**src/rtl/pong_pkg.sv**
```systemverilog
// Shared Pong datapath definitions: game state, coordinate type and field geometry
// used by collision_detect, ball_movement and the paddle controller.
package pong_pkg;

    localparam int P_COORD_W     = 6;
    localparam int P_FIELD_W     = 64;
    localparam int P_FIELD_H     = 64;
    localparam int P_PADDLE_H    = 8;
    localparam int P_LEFT_PAD_X  = 2;
    localparam int P_RIGHT_PAD_X = 61;

    typedef logic [P_COORD_W-1:0] coord_t;

    typedef enum logic [1:0] {
        SERVE,
        PLAY,
        GAME_OVER
    } state_t;

endpackage

```
**src/rtl/pong_tick_timer.sv**
```systemverilog
// Loadable down-counter stepped by the frame tick; stops at zero.
// A load wins over a decrement in the same cycle.
module pong_tick_timer #(
    parameter int             W       = 6,
    parameter logic [W-1:0]   RST_VAL = '0
) (
    input  logic         clk,
    input  logic         reset,
    input  logic         tick,
    input  logic         load,
    input  logic [W-1:0] load_val,
    output logic [W-1:0] count
);

    always_ff @(posedge clk or negedge reset) begin
        if (!reset)
            count <= RST_VAL;
        else if (load)
            count <= load_val;
        else if (tick && count != '0)
            count <= count - W'(1);
    end

endmodule

```
**src/rtl/collision_detect.sv**
```systemverilog
// Pong collision/scoring stage: wall and paddle reflection pulses, point pulses,
// score keeping and serve-hold / game-over sequencing, all evaluated on tick.
module collision_detect
    import pong_pkg::*;
#(
    parameter int COORD_W     = P_COORD_W,
    parameter int FIELD_W     = P_FIELD_W,
    parameter int FIELD_H     = P_FIELD_H,
    parameter int PADDLE_H    = P_PADDLE_H,
    parameter int LEFT_PAD_X  = P_LEFT_PAD_X,
    parameter int RIGHT_PAD_X = P_RIGHT_PAD_X,
    parameter int LOCKOUT     = 4,
    parameter int SERVE_DELAY = 60,
    parameter int SCORE_W     = 4,
    parameter int WIN_SCORE   = 9
) (
    input  logic               clk,
    input  logic               reset,
    input  logic               tick,
    input  logic               start,
    input  logic [COORD_W-1:0] bx,
    input  logic [COORD_W-1:0] by,
    input  logic               bx_dir,
    input  logic               by_dir,
    input  logic [COORD_W-1:0] p1_y,
    input  logic [COORD_W-1:0] p2_y,
    output logic               paddle_collision,
    output logic               wall_collision,
    output logic               sc1,
    output logic               sc2,
    output logic [SCORE_W-1:0] score1,
    output logic [SCORE_W-1:0] score2,
    output logic               serve_hold,
    output logic               game_over
);

    localparam int SRV_W = $clog2(SERVE_DELAY + 1);
    localparam int LO_W  = $clog2(LOCKOUT + 1);

    localparam logic [COORD_W-1:0] L_HIT_X  = COORD_W'(LEFT_PAD_X + 1);
    localparam logic [COORD_W-1:0] R_HIT_X  = COORD_W'(RIGHT_PAD_X - 1);
    localparam logic [COORD_W-1:0] X_MAX    = COORD_W'(FIELD_W - 1);
    localparam logic [COORD_W-1:0] Y_MAX    = COORD_W'(FIELD_H - 1);
    localparam logic [COORD_W:0]   PAD_SPAN = (COORD_W+1)'(PADDLE_H - 1);
    localparam logic [SCORE_W-1:0] WIN      = SCORE_W'(WIN_SCORE);
    localparam logic [LO_W-1:0]    LO_MAX   = LO_W'(LOCKOUT);

    state_t state, state_n;

    logic [SRV_W-1:0]           serve_cnt;
    logic                       serve_load;
    // index 0 = wall lockout, index 1 = paddle lockout
    logic [1:0][LO_W-1:0]       lo_cnt;
    logic [1:0][LO_W-1:0]       lo_val;
    logic [1:0]                 lo_load;

    logic [SCORE_W-1:0] s1_n, s2_n;
    logic eval, miss_l, miss_r, miss, wall_hit, left_hit, right_hit;
    logic fire_wall, fire_pad, pt1, pt2;

    pong_tick_timer #(.W(SRV_W), .RST_VAL(SRV_W'(SERVE_DELAY))) u_serve (
        .clk      (clk),
        .reset    (reset),
        .tick     (tick),
        .load     (serve_load),
        .load_val (SRV_W'(SERVE_DELAY)),
        .count    (serve_cnt)
    );

    for (genvar i = 0; i < 2; i++) begin : g_lockout
        pong_tick_timer #(.W(LO_W)) u_lo (
            .clk      (clk),
            .reset    (reset),
            .tick     (tick),
            .load     (lo_load[i]),
            .load_val (lo_val[i]),
            .count    (lo_cnt[i])
        );
    end

    // Paddle bottom edge is formed one bit wider so a paddle near y=63 clips instead of wrapping.
    always_comb begin
        eval      = tick && (state == PLAY);
        miss_l    = (bx == '0) && !bx_dir;
        miss_r    = (bx == X_MAX) && bx_dir;
        miss      = miss_l || miss_r;
        wall_hit  = ((by == '0) && !by_dir) || ((by == Y_MAX) && by_dir);
        left_hit  = (bx == L_HIT_X) && !bx_dir && (by >= p1_y) &&
                    ({1'b0, by} <= {1'b0, p1_y} + PAD_SPAN);
        right_hit = (bx == R_HIT_X) && bx_dir && (by >= p2_y) &&
                    ({1'b0, by} <= {1'b0, p2_y} + PAD_SPAN);
        fire_wall = eval && wall_hit && (lo_cnt[0] == '0) && !miss;
        fire_pad  = eval && (left_hit || right_hit) && (lo_cnt[1] == '0) && !miss;
        pt1       = eval && miss_r;
        pt2       = eval && miss_l;
    end

    always_comb begin
        state_n    = state;
        s1_n       = score1;
        s2_n       = score2;
        serve_load = 1'b0;
        lo_load    = '0;
        lo_val     = '0;
        unique case (state)
            SERVE: begin
                if (tick && serve_cnt == SRV_W'(1))
                    state_n = PLAY;
            end
            PLAY: begin
                if (pt1 || pt2) begin
                    if (pt1 && score1 != WIN) s1_n = score1 + SCORE_W'(1);
                    if (pt2 && score2 != WIN) s2_n = score2 + SCORE_W'(1);
                    serve_load = 1'b1;
                    lo_load    = 2'b11;
                    state_n    = (s1_n == WIN || s2_n == WIN) ? GAME_OVER : SERVE;
                end else begin
                    if (fire_wall) begin
                        lo_load[0] = 1'b1;
                        lo_val[0]  = LO_MAX;
                    end
                    if (fire_pad) begin
                        lo_load[1] = 1'b1;
                        lo_val[1]  = LO_MAX;
                    end
                end
            end
            GAME_OVER: begin
                if (start) begin
                    s1_n       = '0;
                    s2_n       = '0;
                    serve_load = 1'b1;
                    state_n    = SERVE;
                end
            end
            default: state_n = SERVE;
        endcase
    end

    always_ff @(posedge clk or negedge reset) begin
        if (!reset) begin
            state            <= SERVE;
            paddle_collision <= 1'b0;
            wall_collision   <= 1'b0;
            sc1              <= 1'b0;
            sc2              <= 1'b0;
            score1           <= '0;
            score2           <= '0;
            serve_hold       <= 1'b1;
            game_over        <= 1'b0;
        end else begin
            state            <= state_n;
            paddle_collision <= fire_pad;
            wall_collision   <= fire_wall;
            sc1              <= pt1;
            sc2              <= pt2;
            score1           <= s1_n;
            score2           <= s2_n;
            serve_hold       <= (state_n != PLAY);
            game_over        <= (state_n == GAME_OVER);
        end
    end

endmodule

```
**config.mk**
```make
export PLATFORM = asap7
export DESIGN_NAME = collision_detect
export DESIGN_NICKNAME = d
export VERILOG_FILES = /design/src/rtl/pong_pkg.sv /design/src/rtl/pong_tick_timer.sv /design/src/rtl/collision_detect.sv
export SDC_FILE = /design/constraint.sdc
export NUM_CORES = 1
export LEC_CHECK = 0
export ABC_AREA = 1
export BUFFER_PORTS_ARGS = -buffer_cell BUFx2_ASAP7_75t_R
export CAP_MARGIN = 40
export CORE_UTILIZATION = 40
export CORNER = TC
export CTS_CLUSTER_SIZE = 24
export DETAILED_ROUTE_END_ITERATION = 8
export GPL_TIMING_DRIVEN = 1
export HOLD_SLACK_MARGIN = 5.0
export PLACE_DENSITY = 0.66
export SYNTH_ARGS = -nofsm -noshare
export SYNTH_HDL_FRONTEND = slang
export SYNTH_SLANG_ARGS = --single-unit
```
**constraint.sdc**
```tcl
# times in ps, capacitances in fF
create_clock -name clk -period 400 [get_ports clk]
set_clock_uncertainty 5 [all_clocks]
set_input_delay 0 -clock clk [delete_from_list [all_inputs] [get_ports clk]]
set_output_delay 0 -clock clk [all_outputs]
set_load 2 [all_outputs]
```
==> results.txt, run 1 <==
The total global routing overflow was 0. VDD sags by at most 2.22 mV. The run gives 65 ps as the slack of the worst reg-to-reg path. The tools report the clock latency reported for the late side of the worst-skew pair as 50 ps.

The run gives 54 as the first-iteration detailed-routing DRC count. The number of diodes added for antenna fixing is 0. Clock-pin slew was measured on the worst setup and hold paths at 44 ps.

The number of global-route vias before repair is 2616. The area share of the leading cell type in the synthesized netlist was 28.9%; the floorplan core area was 85.8 sq um. Of the total power, the share spent switching nets is 40.2%. The logs give 49.2% for the relative contribution of combinational cells to total power and 41.3% for the effective utilization at floorplan.

The run gives 44 as the number of top-level pins. The maximum number of pins on one net before global-route repair is 28. The part of the cycle the worst path needs is 83.8%. Kind of end point of the critical path: a register. The logs give 0 for the number of post-CTS setup repair buffers and 69.4 ps for the minimum setup slack after placement.

The count of clock tree sinks was 27. The share of total power dissipated in sequential elements is 39.6%. The largest fanout on the critical path is 7.

The synthesized netlist cell count was 296. The final count of negative-setup-slack endpoints was 0; the post-layout net count was 415. The worst reg-to-reg path cell count is 11, and the top achievable clock speed is 2980 MHz.

The run gives 3 as the number of buffers created by CTS. Dividing the detail-routed wire length by the instance count gives 1.41 microns. Setup repair after global routing left no endpoint under its margin.

For the pin with the worst max-slew slack, the measured transition is 120 ps. The total of flip-flops plus latches after synthesis was 27; the aggregate negative setup slack was 0 ps. STA classifies the critical path startpoint as a register. Summed over all instances, the cell type with the most area after synthesis is DFFASRHQNx1_ASAP7_75t_R. Counting instances, the worst hold path has a depth of 6. The relative slew slack came out at 62.5%. Dividing the detail-routed via count by the number of cells gives 5.93.

In this run the clock root is driven by a BUFx2_ASAP7_75t_R. The number of cells upsized or downsized after cts came out at 0. The fraction of layout instances using a drive strength above 1 was 31.3%; the mean instance size in the synthesized netlist was 0.120 sq um. After floorplanning, the core was divided into 34 placement rows.

Power spread over the standard cell area amounts to 6840 nW/um^2. The number of endpoints with negative hold slack in the final report was 0; the switching component of the power was 118 uW. The run gives 130 sq um as the die area. The min-delay analysis places its worst path in the category in -> reg.

The mapped netlist covers 35.5 sq um. Maximum level of the CTS H-tree: 1. In the synthesized netlist the async set-or-reset flop fraction comes to 100%.

The number of pins with negative max-slew slack in the final report is 0, and the die boundary width is 11.4 microns. Total number of vias: 2679. The clock tree buffer depth was 2; the layout-stage area growth over the synthesis result was 21.1%. After layout, the minimum clock period comes to 335 ps. The vertical extent of the die was 11.4 microns; the clock power share was 11.3%. Internal power comes to 176 uW. After filler insertion, the fill cell instance count of the layout stands at 481. Yosys attributes the largest share of cell area to DFFASRHQNx1_ASAP7_75t_R (29%), AOI21x1_ASAP7_75t_R (7.9%), INVx1_ASAP7_75t_R (6.9%). Main flop type after synthesis: DFFASRHQNx1_ASAP7_75t_R. The logs give 33 for the number of unique standard cell types used by synthesis and 0 for the number of maximum-capacitance constraint violations.

The first global-routing pass estimated 1110 microns of wire. The number of iterations in the first detailed-routing pass is 3, and the reported leakage power is 0.0294 uW. The final layout contains routed wiring with a total length of 639 microns.

The worst path arrival time was 364 ps. TritonCTS built the clock tree. The flow ran to the end, and the final reports show no timing, DRC or antenna violations. In the post-route analysis, the smallest setup slack over all paths is 64.6 ps.

For this run, the total global-route usage over all layers was measured as 6.15%. The detail route stage leaves a number of antenna-violating nets equal to 0. The run gives 0.547 as the placer's final routability congestion estimate.

Of the synthesized area, sequential elements account for 28.9%. The critical path class is reg -> reg. Count of input and output buffers: 43. The number of warning messages in the yosys log was 1. The logs give 429 ps for the required arrival time at the worst endpoint and 0 for the DRC violations left.

After legalization and detailed placement, the total HPWL measured 545 microns.
[worst max-delay path, stage by stage, from the launching register on]
cell and delay [ps]:
DFFASRHQNx1_ASAP7_75t_R 85, NAND2x1_ASAP7_75t_R 26, NOR2x1_ASAP7_75t_R 20, INVx1_ASAP7_75t_R 14, NOR2x1_ASAP7_75t_R 16, INVx2_ASAP7_75t_R 16, AND3x1_ASAP7_75t_R 46, INVx2_ASAP7_75t_R 25
NOR2x1_ASAP7_75t_R 14, INVx1_ASAP7_75t_R 13, AO21x1_ASAP7_75t_R 25, NAND2x1_ASAP7_75t_R 11
[what timing repair did]
item / CTS / global route
hold endpoints to repair: 37 / 0
hold buffers: 21 / 0
endpoints found under the setup margin: 0 / 0
[final timing paths]
| path | from | to |
|---|---|---|
| setup / recovery | game_over | u_serve.count[3] |
| hold / removal | start | game_over |
| setup reg to reg | game_over | u_serve.count[3] |
| hold reg to reg | u_serve.count[4] | u_serve.count[4] |
| max in group asynchronous | reset | u_serve.count[5] |
| min in group asynchronous | reset | paddle_collision |
[cells in the final DEF (no fill, tap or decap), drive strengths merged]
cell type	count
AND5	2
AO32	3
AO22	3
AND3	10
INV	61
OA211	5
OR3	7
OR4	3
AO21	17
OR2	3
AOI22	3
AND2	14
NOR3	6
BUF	68
DFFASRHQN	27
NAND3	8
MAJ	2
TIEHI	27
NAND2	22
AOI21	24
OAI22	1
XOR2	12
OA21	8
OR5	3
NOR2	27
AND4	3
OAI21	15
[power groups by stage]
stage          Clock (uW)  Combinational (uW)  Sequential [uW]
3_3_place_gp            0                 142              119
3_5_place_dp            0                 143              118
2_1_floorplan           0                 124              115
4_1_cts              33.6                 145              116
6_report             33.2                 144              116
5_1_grt              35.5                 152              118
[layer usage]
layer  up-vias  wire [microns]  GRT usage [%]
M2        1428             241           13.1
M1        1125               -              -
M6           0               0              0
M5           0              16           1.37
M7           -               0              0
M4          20              49           1.77
M3         106             331           13.4
[cells in the mapped netlist, drive strengths merged (5+ instances only)]
master      n
XOR2       12
AOI21      24
AND2       14
OA21        8
DFFASRHQN  27
INV        61
NOR2       27
OAI21      15
BUF         6
OA211       5
NAND2      22
AND3       10
AO21       17
NAND3       8
OR3         7
NOR3        6
[stage by stage]
step	util, %	hold WS (ps)	power [uW]	instance area (sq um)	cells
after floorplan	-	-31.7	239	36.6	322
after global placement	47.9	20.3	260	41.1	427
after detailed placement	47.9	19.8	261	41.1	427
after CTS	50.1	7.30	295	42.9	452
after global routing	50.1	10.3	305	42.9	452
final	50.1	7.35	294	42.9	452
[logic make-up (layout without fill, tap and decap cells)]
| kind of cell | Yosys count | count (layout) | synth area share, % |
|---|---|---|---|
| buffers and inverters | 67 | 129 | 9.46 |
| xor gates and xnor gates | 12 | 12 | 5.43 |
| and+or+nand+nor | 108 | 108 | 30.7 |
| other | 1 | 27 | 0.123 |
| AOI/OAI and AO/OA | 79 | 79 | 24.7 |
| DFF | 27 | 27 | 28.9 |
| adders and majority gates | 2 | 2 | 0.740 |
[final cells by class]
| cell class | instances | area [sq um] | area share (%) |
|---|---|---|---|
| clock buffer | 4 | 0.292 | 0.679 |
| inverter | 61 | 2.76 | 6.42 |
| tap | 68 | 1.98 | 4.62 |
| timing repair buffer | 64 | 4.67 | 10.9 |
| sequential | 27 | 10.2 | 23.8 |
| tie | 27 | 1.18 | 2.75 |
| multi-input combinational | 201 | 21.8 | 50.8 |
[registers in the layout, summed over array words and instances, names as in the netlist]
register	count
g_lockout.u_lo.count	6
score1	4
game_over	1
sc2	1
sc1	1
state	1
wall_collision	1
u_serve.count	6
serve_hold	1
score2	4
paddle_collision	1
Note: power is estimated with default switching activity, not from simulation.
==> run 2: changes to the inputs <==
ABC_AREA = 0   (was 1)
PLACE_DENSITY = 0.69   (was 0.66)
clock period = 280 ps   (was 400 ps; I/O delays follow)
==> results.txt, run 2 <==
For the floorplan core area, the log shows 75.6 sq um (-12%). The class of the tightest hold or removal check was in -> reg. Most common library cell in the layout ignoring fill and taps: BUFx2_ASAP7_75t_R. Number of top-level pins: 44 (unchanged).

The tools report the combined global-route utilization of all metal layers as 6.37% (+0.22 points). The placer's final routability congestion estimate is 0.520 (-5.0%), and the vertical extent of the die is 10.8 microns (-5.3%). The commonest cells after synthesis are INVx1_ASAP7_75t_R (42), DFFASRHQNx1_ASAP7_75t_R (27), AND3x1_ASAP7_75t_R (20). The fraction of layout instances using a drive strength above 1 works out to 39.3% (+8.0 points). Summed over all instances, the cell type with the most area after synthesis is DFFASRHQNx1_ASAP7_75t_R.

The buffering stage count on the worst path with inverters included is 1 (-3), and the standard-cell row count is 32 (-5.9%). The clock tree buffer depth was 2 (unchanged). The tools report the synthesized cell area as 31.1 sq um (-12%). The part of the cycle the worst path needs works out to 98.4% (+15 points). The top cell types in the final layout, fill and taps aside, are BUFx2_ASAP7_75t_R (60), INVx1_ASAP7_75t_R (41), DFFASRHQNx1_ASAP7_75t_R (27), TIEHIx1_ASAP7_75t_R (27), AND3x1_ASAP7_75t_R (20).

The run gives 42.8% (-6.4 points) as the relative contribution of combinational cells to total power. Clock latency reported for the late side of the worst-skew pair: 51 ps (about the same). The wire length of the first global-routing pass was 979 microns (-11%). Walking the worst path, the cells encountered are INVx2, AND3x1, AND4x2, AND4x2, OA211x2, AOI211x1, AOI21x1. The area share of the leading cell type in the synthesized netlist came out at 32.9% (+4.1 points).

The number of endpoints with negative hold slack in the final report is 0 (unchanged). The post-route minimum period is 276 ps (-59.7 ps), and the count of input and output buffers is 43 (unchanged). The final HPWL from detailed placement was 486 microns (-11%); the aggregate negative setup slack was 0 ps (unchanged). The critical path in this run is classified as reg -> reg. The number of iterations in the first detailed-routing pass is 2 (-1), and the largest stage delay on the critical path is 74 ps (-11 ps).

Total power consumption of the routed design: 342 uW (+16%). The worst path arrival time is 304 ps (-61 ps). The total global routing overflow is 0 (unchanged). The tools report the number of diodes added for antenna fixing as 0 (unchanged). The run finished with clean final reports. The fraction of power consumed by sequential logic is 43.2% (+3.6 points), and the final antenna-violating net count is 0 (unchanged). The count of clock tree sinks came out at 27 (unchanged). The tools report the total number of vias as 2466 (-8.0%).

The clock power share is 14.0% (+2.7 points). The largest vdd supply drop was 3.22 mV (+45%). STA classifies the critical path startpoint as a register.

Maximum level of the CTS H-tree: 1 (unchanged). The DRC violations left is 0 (unchanged). The share of synthesized area occupied by flip-flops and latches is 32.9% (+4.1 points). For the top achievable clock speed, the log shows 3630 MHz (+22%). Switching part of the total: 36.0% (-4.2 points). The run gives 7.35 ps (+0.000150 ps) as the hold slack. The kind of end point of the critical path is a register. The largest fanout on the critical path was 3 (-4); the mean routed wirelength per cell was 1.44 microns (+2.0%). The total of flip-flops plus latches after synthesis was 27 (unchanged); the number of maximum-capacitance constraint violations was 0 (unchanged). Final count of negative-setup-slack endpoints: 0 (unchanged). In the final layout, the registers with the most flip-flops are g_lockout.u_lo.count (6), u_serve.count (6).

In the synthesized netlist the dominant register cell turns out to be DFFASRHQNx1_ASAP7_75t_R. The number of global-route vias before repair is 2380 (-9.0%). The switching component of the power is 123 uW (+4.2%), and the layout-stage area growth over the synthesis result is 25.6%. The overall routed net length is 584 microns (-8.6%). The gate family responsible for the most delay along the worst path is simple AND/OR/NAND/NOR gates.

After synthesis, the cell types taking the most area are DFFASRHQNx1_ASAP7_75t_R (33%), INVx1_ASAP7_75t_R (5.9%), AND3x1_ASAP7_75t_R (5.6%). The power density over the cells is 8760 nW/um^2 (+28%). The die area came out at 117 sq um (-10%).

TritonCTS built the clock tree. The post-layout net count is 372 (-10%), and the required arrival time at the worst endpoint is 308 ps (-121 ps). The cell-internal power came out at 219 uW (+25%).

The number of unique standard cell types used by synthesis was 39 (+18%); the die boundary width was 10.8 microns (-5.3%). Reported leakage power: 0.0311 uW (+5.7%). The post-route core utilization is 51.6% (+1.6 points), and the relative slew slack is 61.4% (-1.1 points). CTS placed an instance of BUFx2_ASAP7_75t_R at the clock tree root. The run gives 3 (unchanged) as the number of buffers created by CTS. The slowest cell on the critical path is DFFASRHQNx1_ASAP7_75t_R. The tools report the number of warning messages in the yosys log as 1 (unchanged). The fraction of synthesis flops using an asynchronous set or reset pin was 100% (unchanged).

Synthesized netlist cell count: 248 (-16%). The first-iteration detailed-routing DRC count was 45 (-17%). The vias per cell was 6.09 (+2.7%).

The clock-pin transition on the worst setup and hold timing paths was 45 ps (about the same). The number of pins with negative max-slew slack in the final report came out at 0 (unchanged). The effective utilization at floorplan came out at 41.1% (-0.24 points). The mean instance size in the synthesized netlist works out to 0.125 sq um (+4.6%). The transition at the pin with the smallest max-transition slack is 124 ps (+3.56 ps). Setup repair after global routing could not meet its margin everywhere. The tools report the maximum number of pins on one net before global-route repair as 28 (unchanged). The most common cell in the synthesized netlist is INVx1_ASAP7_75t_R. The most prevalent standard cell on the critical path was AND4x2_ASAP7_75t_R.
[run 2: cell types whose count changed in the layout (fill, tap and decap cells not counted), sizes merged, moves of 9 or more]
cell / change
AND3: +12
AOI21: -21
INV: -19
NOR2: -16
OAI21: -9
XOR2: -10
[run 2: path summary, 6_finish.rpt]
path | startpoint | end | slack (ps) | cells past startpoint
worst max-delay path | state[0] | g_lockout[1].u_lo.count[2] | 4 | 7
worst min-delay path | bx[0] | sc2 | 7 | 5
worst max register to register | state[0] | g_lockout[1].u_lo.count[2] | 4 | 7
worst min register to register | score1[3] | score1[3] | 54 | 1
max in group asynchronous | reset | serve_hold | 188 | 5
min in group asynchronous | reset | g_lockout[0].u_lo.count[2] | 16 | 5
[run 2: layout make-up]
| cell class | instances | area (sq um) |
|---|---|---|
| multi-input combinational | 169 | 18.1 |
| tap | 64 | 1.87 |
| clock buffer | 4 | 0.292 |
| sequential | 27 | 10.2 |
| timing repair buffer | 72 | 5.48 |
| inverter | 42 | 1.85 |
| fill | 440 | 36.6 |
| tie | 27 | 1.18 |
[run 2: cell families (layout without fill, tap and decap cells)]
logic type / after synthesis / after routing / synth area share (%)
flops: 27 / 27 / 32.9
buf+inv: 51 / 118 / 8.63
other cells: 1 / 27 / 0.141
compound gates: 63 / 63 / 23.2
fa+ha+maj: 1 / 1 / 0.422
xor+xnor: 8 / 8 / 4.13
simple gates: 97 / 97 / 30.5
[run 2: power groups by stage]
stage               combinational [uW]  clock (uW)  sequential (uW)
floorplan                          112           0              150
global placement                   141           0              151
detailed placement                 142           0              151
CTS                                145        48.5              147
global route                       153        51.4              149
finish                             146        47.8              148
[run 2: through the flow]
step | instance area [sq um] | worst slack [ps] | std cells
CTS | 38.9 | 2.93 | 403
global placement | 37.6 | 0.0136 | 386
floorplan | 32.2 | -6.07 | 274
global route | 39.0 | -2.11 | 405
detailed placement | 37.6 | -3.95 | 386
finish | 39.0 | 4.37 | 405
[run 2: routing by layer]
metal | global-route usage (%) | wire length (microns)
M7 | 0 | 0
M5 | 1.85 | 19
M6 | 0 | 0
M4 | 1.75 | 45
M2 | 12.9 | 217
M3 | 14.2 | 300
[run 2: repair_timing]
item / 4_1_cts / 5_1_grt
setup endpoints to repair: 2 / 3
pin swaps: 0 / 2
hold buffers: 12 / 1
gates cloned: 0 / 0
resized for setup: 0 / 0
endpoints found under the hold margin: 37 / 1
setup buffers: 1 / 1
[run 2: tightest hold or removal path: cells and delay by family]
| kind | cells | cell delay, ps |
|---|---|---|
| AND/OR/NAND/NOR | 3 | 53 |
| buffers and inverters | 2 | 31 |
==> run 3: changes to the inputs <==
GPL_TIMING_DRIVEN = 0   (was 1)
==> results.txt, run 3 (synthesis results as in run 2) <==
The fraction of power consumed by sequential logic was 43.0% (-0.2 points); the number of pins with negative max-slew slack in the final report was 0 (unchanged). Traced cell by cell, the critical path runs through AND3x1, AND4x2, OA211x2, OA211x2, AOI211x1, AND3x2. The buffering stage count on the worst path with inverters included was 0 (-1); the post-route core utilization was 51.4% (-0.25 points). The number of buffers created by CTS is 3 (unchanged), and the final antenna-violating net count is 0 (unchanged). The clock-pin transition on the worst setup and hold timing paths was 48 ps (+3 ps); the effective utilization at floorplan was 41.1% (unchanged). The post-route minimum period is 286 ps (+10.2 ps).

The tools report the cell area after layout as 38.8 sq um (-0.49%). The worst path arrival time is 320 ps (+16 ps), and the largest fanout on the critical path is 5 (+2). The logs give 0 (unchanged) for the number of endpoints with negative hold slack in the final report and 0 (unchanged) for the total global routing overflow. The checks that failed: negative setup slack. The count of clock tree sinks is 27 (unchanged), and the standard-cell row count is 32 (unchanged). The run gives 44 (unchanged) as the number of top-level pins.

For the aggregate negative setup slack, the log shows -15.7 ps (-15.7 ps). The switching part of the total is 37.0% (+1.0 points), and the total cell area at the placement stage is 36.7 sq um (-2.4%). The largest registers in the layout are g_lockout.u_lo.count (6), u_serve.count (6). For the floorplan core area, the log shows 75.6 sq um (unchanged). The run gives 586 microns (+0.34%) as the overall routed net length. The worst setup path is launched from a register. The largest vdd supply drop was 2.70 mV (-16%); the maximum number of pins on one net before global-route repair was 28 (unchanged).

In this run the clock root is driven by a BUFx2_ASAP7_75t_R. The number of cells upsized or downsized after cts was 0 (unchanged). The placer's final routability congestion estimate was 0.520 (+0.12%).

The transition at the pin with the smallest max-transition slack is 128 ps (+4.07 ps), and the part of the cycle the worst path needs is 102% (+3.6 points). Count of input and output buffers: 36 (-16%). TritonCTS built the clock tree. The final count of negative-setup-slack endpoints is 4 (+4), and the largest stage delay on the critical path is 84 ps (+10 ps). The logs give 117 sq um (unchanged) for the die area and 314 ps (+6 ps) for the required arrival time at the worst endpoint. The tools report the final HPWL from detailed placement as 474 microns (-2.5%). For the relative slew slack, the log shows 60.1% (-1.3 points). Post-layout net count: 368 (-1.1%). The logs give 0 (unchanged) for the number of maximum-capacitance constraint violations and 6.38% (+0.012 points) for the combined global-route utilization of all metal layers.

The run gives 0 (unchanged) as the number of diodes added for antenna fixing. For the cell-internal power, the log shows 216 uW (-1.2%). Vias per cell: 6.17 (+1.4%). The switching component of the power was 127 uW (+3.3%); the total number of vias was 2475 (+0.36%). The number of iterations in the first detailed-routing pass came out at 3 (+1).

The slowest cell on the critical path was DFFASRHQNx1_ASAP7_75t_R. For the first-iteration detailed-routing DRC count, the log shows 36 (-20%). The layout-stage area growth over the synthesis result was 25.0%. The run finished, with violations left. The run gives 14.6% (+0.6 points) as the clock power share.

The clock latency reported for the late side of the worst-skew pair is 54 ps (+3 ps). For the post-layout worst setup margin, the log shows -5.81 ps (-10.2 ps). Die boundary width: 10.8 microns (unchanged). The power density over the cells was 8840 nW/um^2 (+0.92%). The top achievable clock speed was 3500 MHz (-3.6%). The logs give 42.4% (-0.4 points) for the relative contribution of combinational cells to total power and 970 microns (-0.92%) for the wire length of the first global-routing pass.

The most numerous cell type found on the critical path is OA211x2_ASAP7_75t_R. The maximum level of the CTS H-tree was 1 (unchanged). The worst setup path is captured at a register. The min-delay analysis places its worst path in the category in -> reg. DRC violations left: 0 (unchanged). The top cell types in the final layout, fill and taps aside, are BUFx2_ASAP7_75t_R (57), INVx1_ASAP7_75t_R (41), DFFASRHQNx1_ASAP7_75t_R (27), TIEHIx1_ASAP7_75t_R (27), AND3x1_ASAP7_75t_R (20). The vertical extent of the die came out at 10.8 microns (unchanged).

By startpoint and endpoint, the worst setup path is classified as reg -> reg. The clock tree buffer depth is 2 (unchanged). The most common library cell in the layout ignoring fill and taps was BUFx2_ASAP7_75t_R.

In this design, the largest share of critical-path delay is due to compound AO/OA/AOI/OAI gates. The number of global-route vias before repair is 2335 (-1.9%). The mean routed wirelength per cell came out at 1.46 microns (+1.3%). The reported leakage power is 0.0308 uW (-0.86%).

Setup repair after global routing could not meet its margin everywhere. The total power consumption of the routed design was 343 uW (+0.43%); the fraction of layout instances using a drive strength above 1 was 38.6% (-0.72 points).
[run 3: changes by cell type in the layout (fill, tap and decap cells not counted)]
cell and change:
BUFx6f_ASAP7_75t_R +2, BUFx3_ASAP7_75t_R -4, INVx4_ASAP7_75t_R +1, BUFx2_ASAP7_75t_R -3
[run 3: area by class of cell]
class                           count  area, sq um
Timing Repair Buffer               59         4.43
Tie cell                           27         1.18
Sequential cell                    27         10.2
Clock inverter                      1       0.0875
Clock buffer                        3        0.219
Multi-Input combinational cell    169         18.1
Fill cell                         417         36.8
Inverter                           42         1.85
Tap cell                           64         1.87
Buffer                              9        0.846
[run 3: worst min-delay path, delay by kind of cell]
family / cells / cell delay (ps)
buffers and inverters: 3 / 41
AND/OR/NAND/NOR: 2 / 44
[run 3: what timing repair did]
item	in CTS	in global routing
pin swaps	8	6
hold buffers	14	0
setup endpoints to repair	6	7
setup buffers	2	7
hold endpoints to repair	43	0
[run 3: through the flow]
step | cells | hold WS [ps] | worst slack, ps
after floorplan | 274 | -31.7 | -6.07
after global placement | 374 | 20.0 | -20.0
after detailed placement | 374 | 20.9 | -21.6
after CTS | 394 | 6.04 | -7.22
after global routing | 401 | 7.18 | -13.4
final | 401 | 5.50 | -5.81
[run 3: final timing paths]
path	slack, ps	cells past startpoint	end	start
max	-6	6	g_lockout[1].u_lo.count[1]	game_over
min in group asynchronous	12	5	u_serve.count[1]	reset
max reg2reg	-6	6	g_lockout[1].u_lo.count[1]	game_over
min reg2reg	53	1	score1[3]	score1[3]
min	5	5	sc2	bx[3]
max in group asynchronous	189	5	u_serve.count[5]	reset
[run 3: layer usage]
layer  wire length [microns]  vias to the layer above  global-route usage (%)  part of all wire [%]
M7                         0                        -                       0                     0
M6                         0                        0                       0                     0
M5                        18                        0                    1.67                   3.1
M4                        56                       20                    1.82                   9.6
M3                       300                      112                    13.5                    51
M2                       211                     1328                    13.9                    36
M1                         -                     1015                       -                     -
[run 3: power groups by stage]
stage	clock network, uW	logic [uW]	registers (uW)
2_1_floorplan	0	112	150
6_report	50.0	146	148
3_3_place_gp	0	134	153
3_5_place_dp	0	136	154
4_1_cts	50.3	145	148
5_1_grt	53.9	153	150
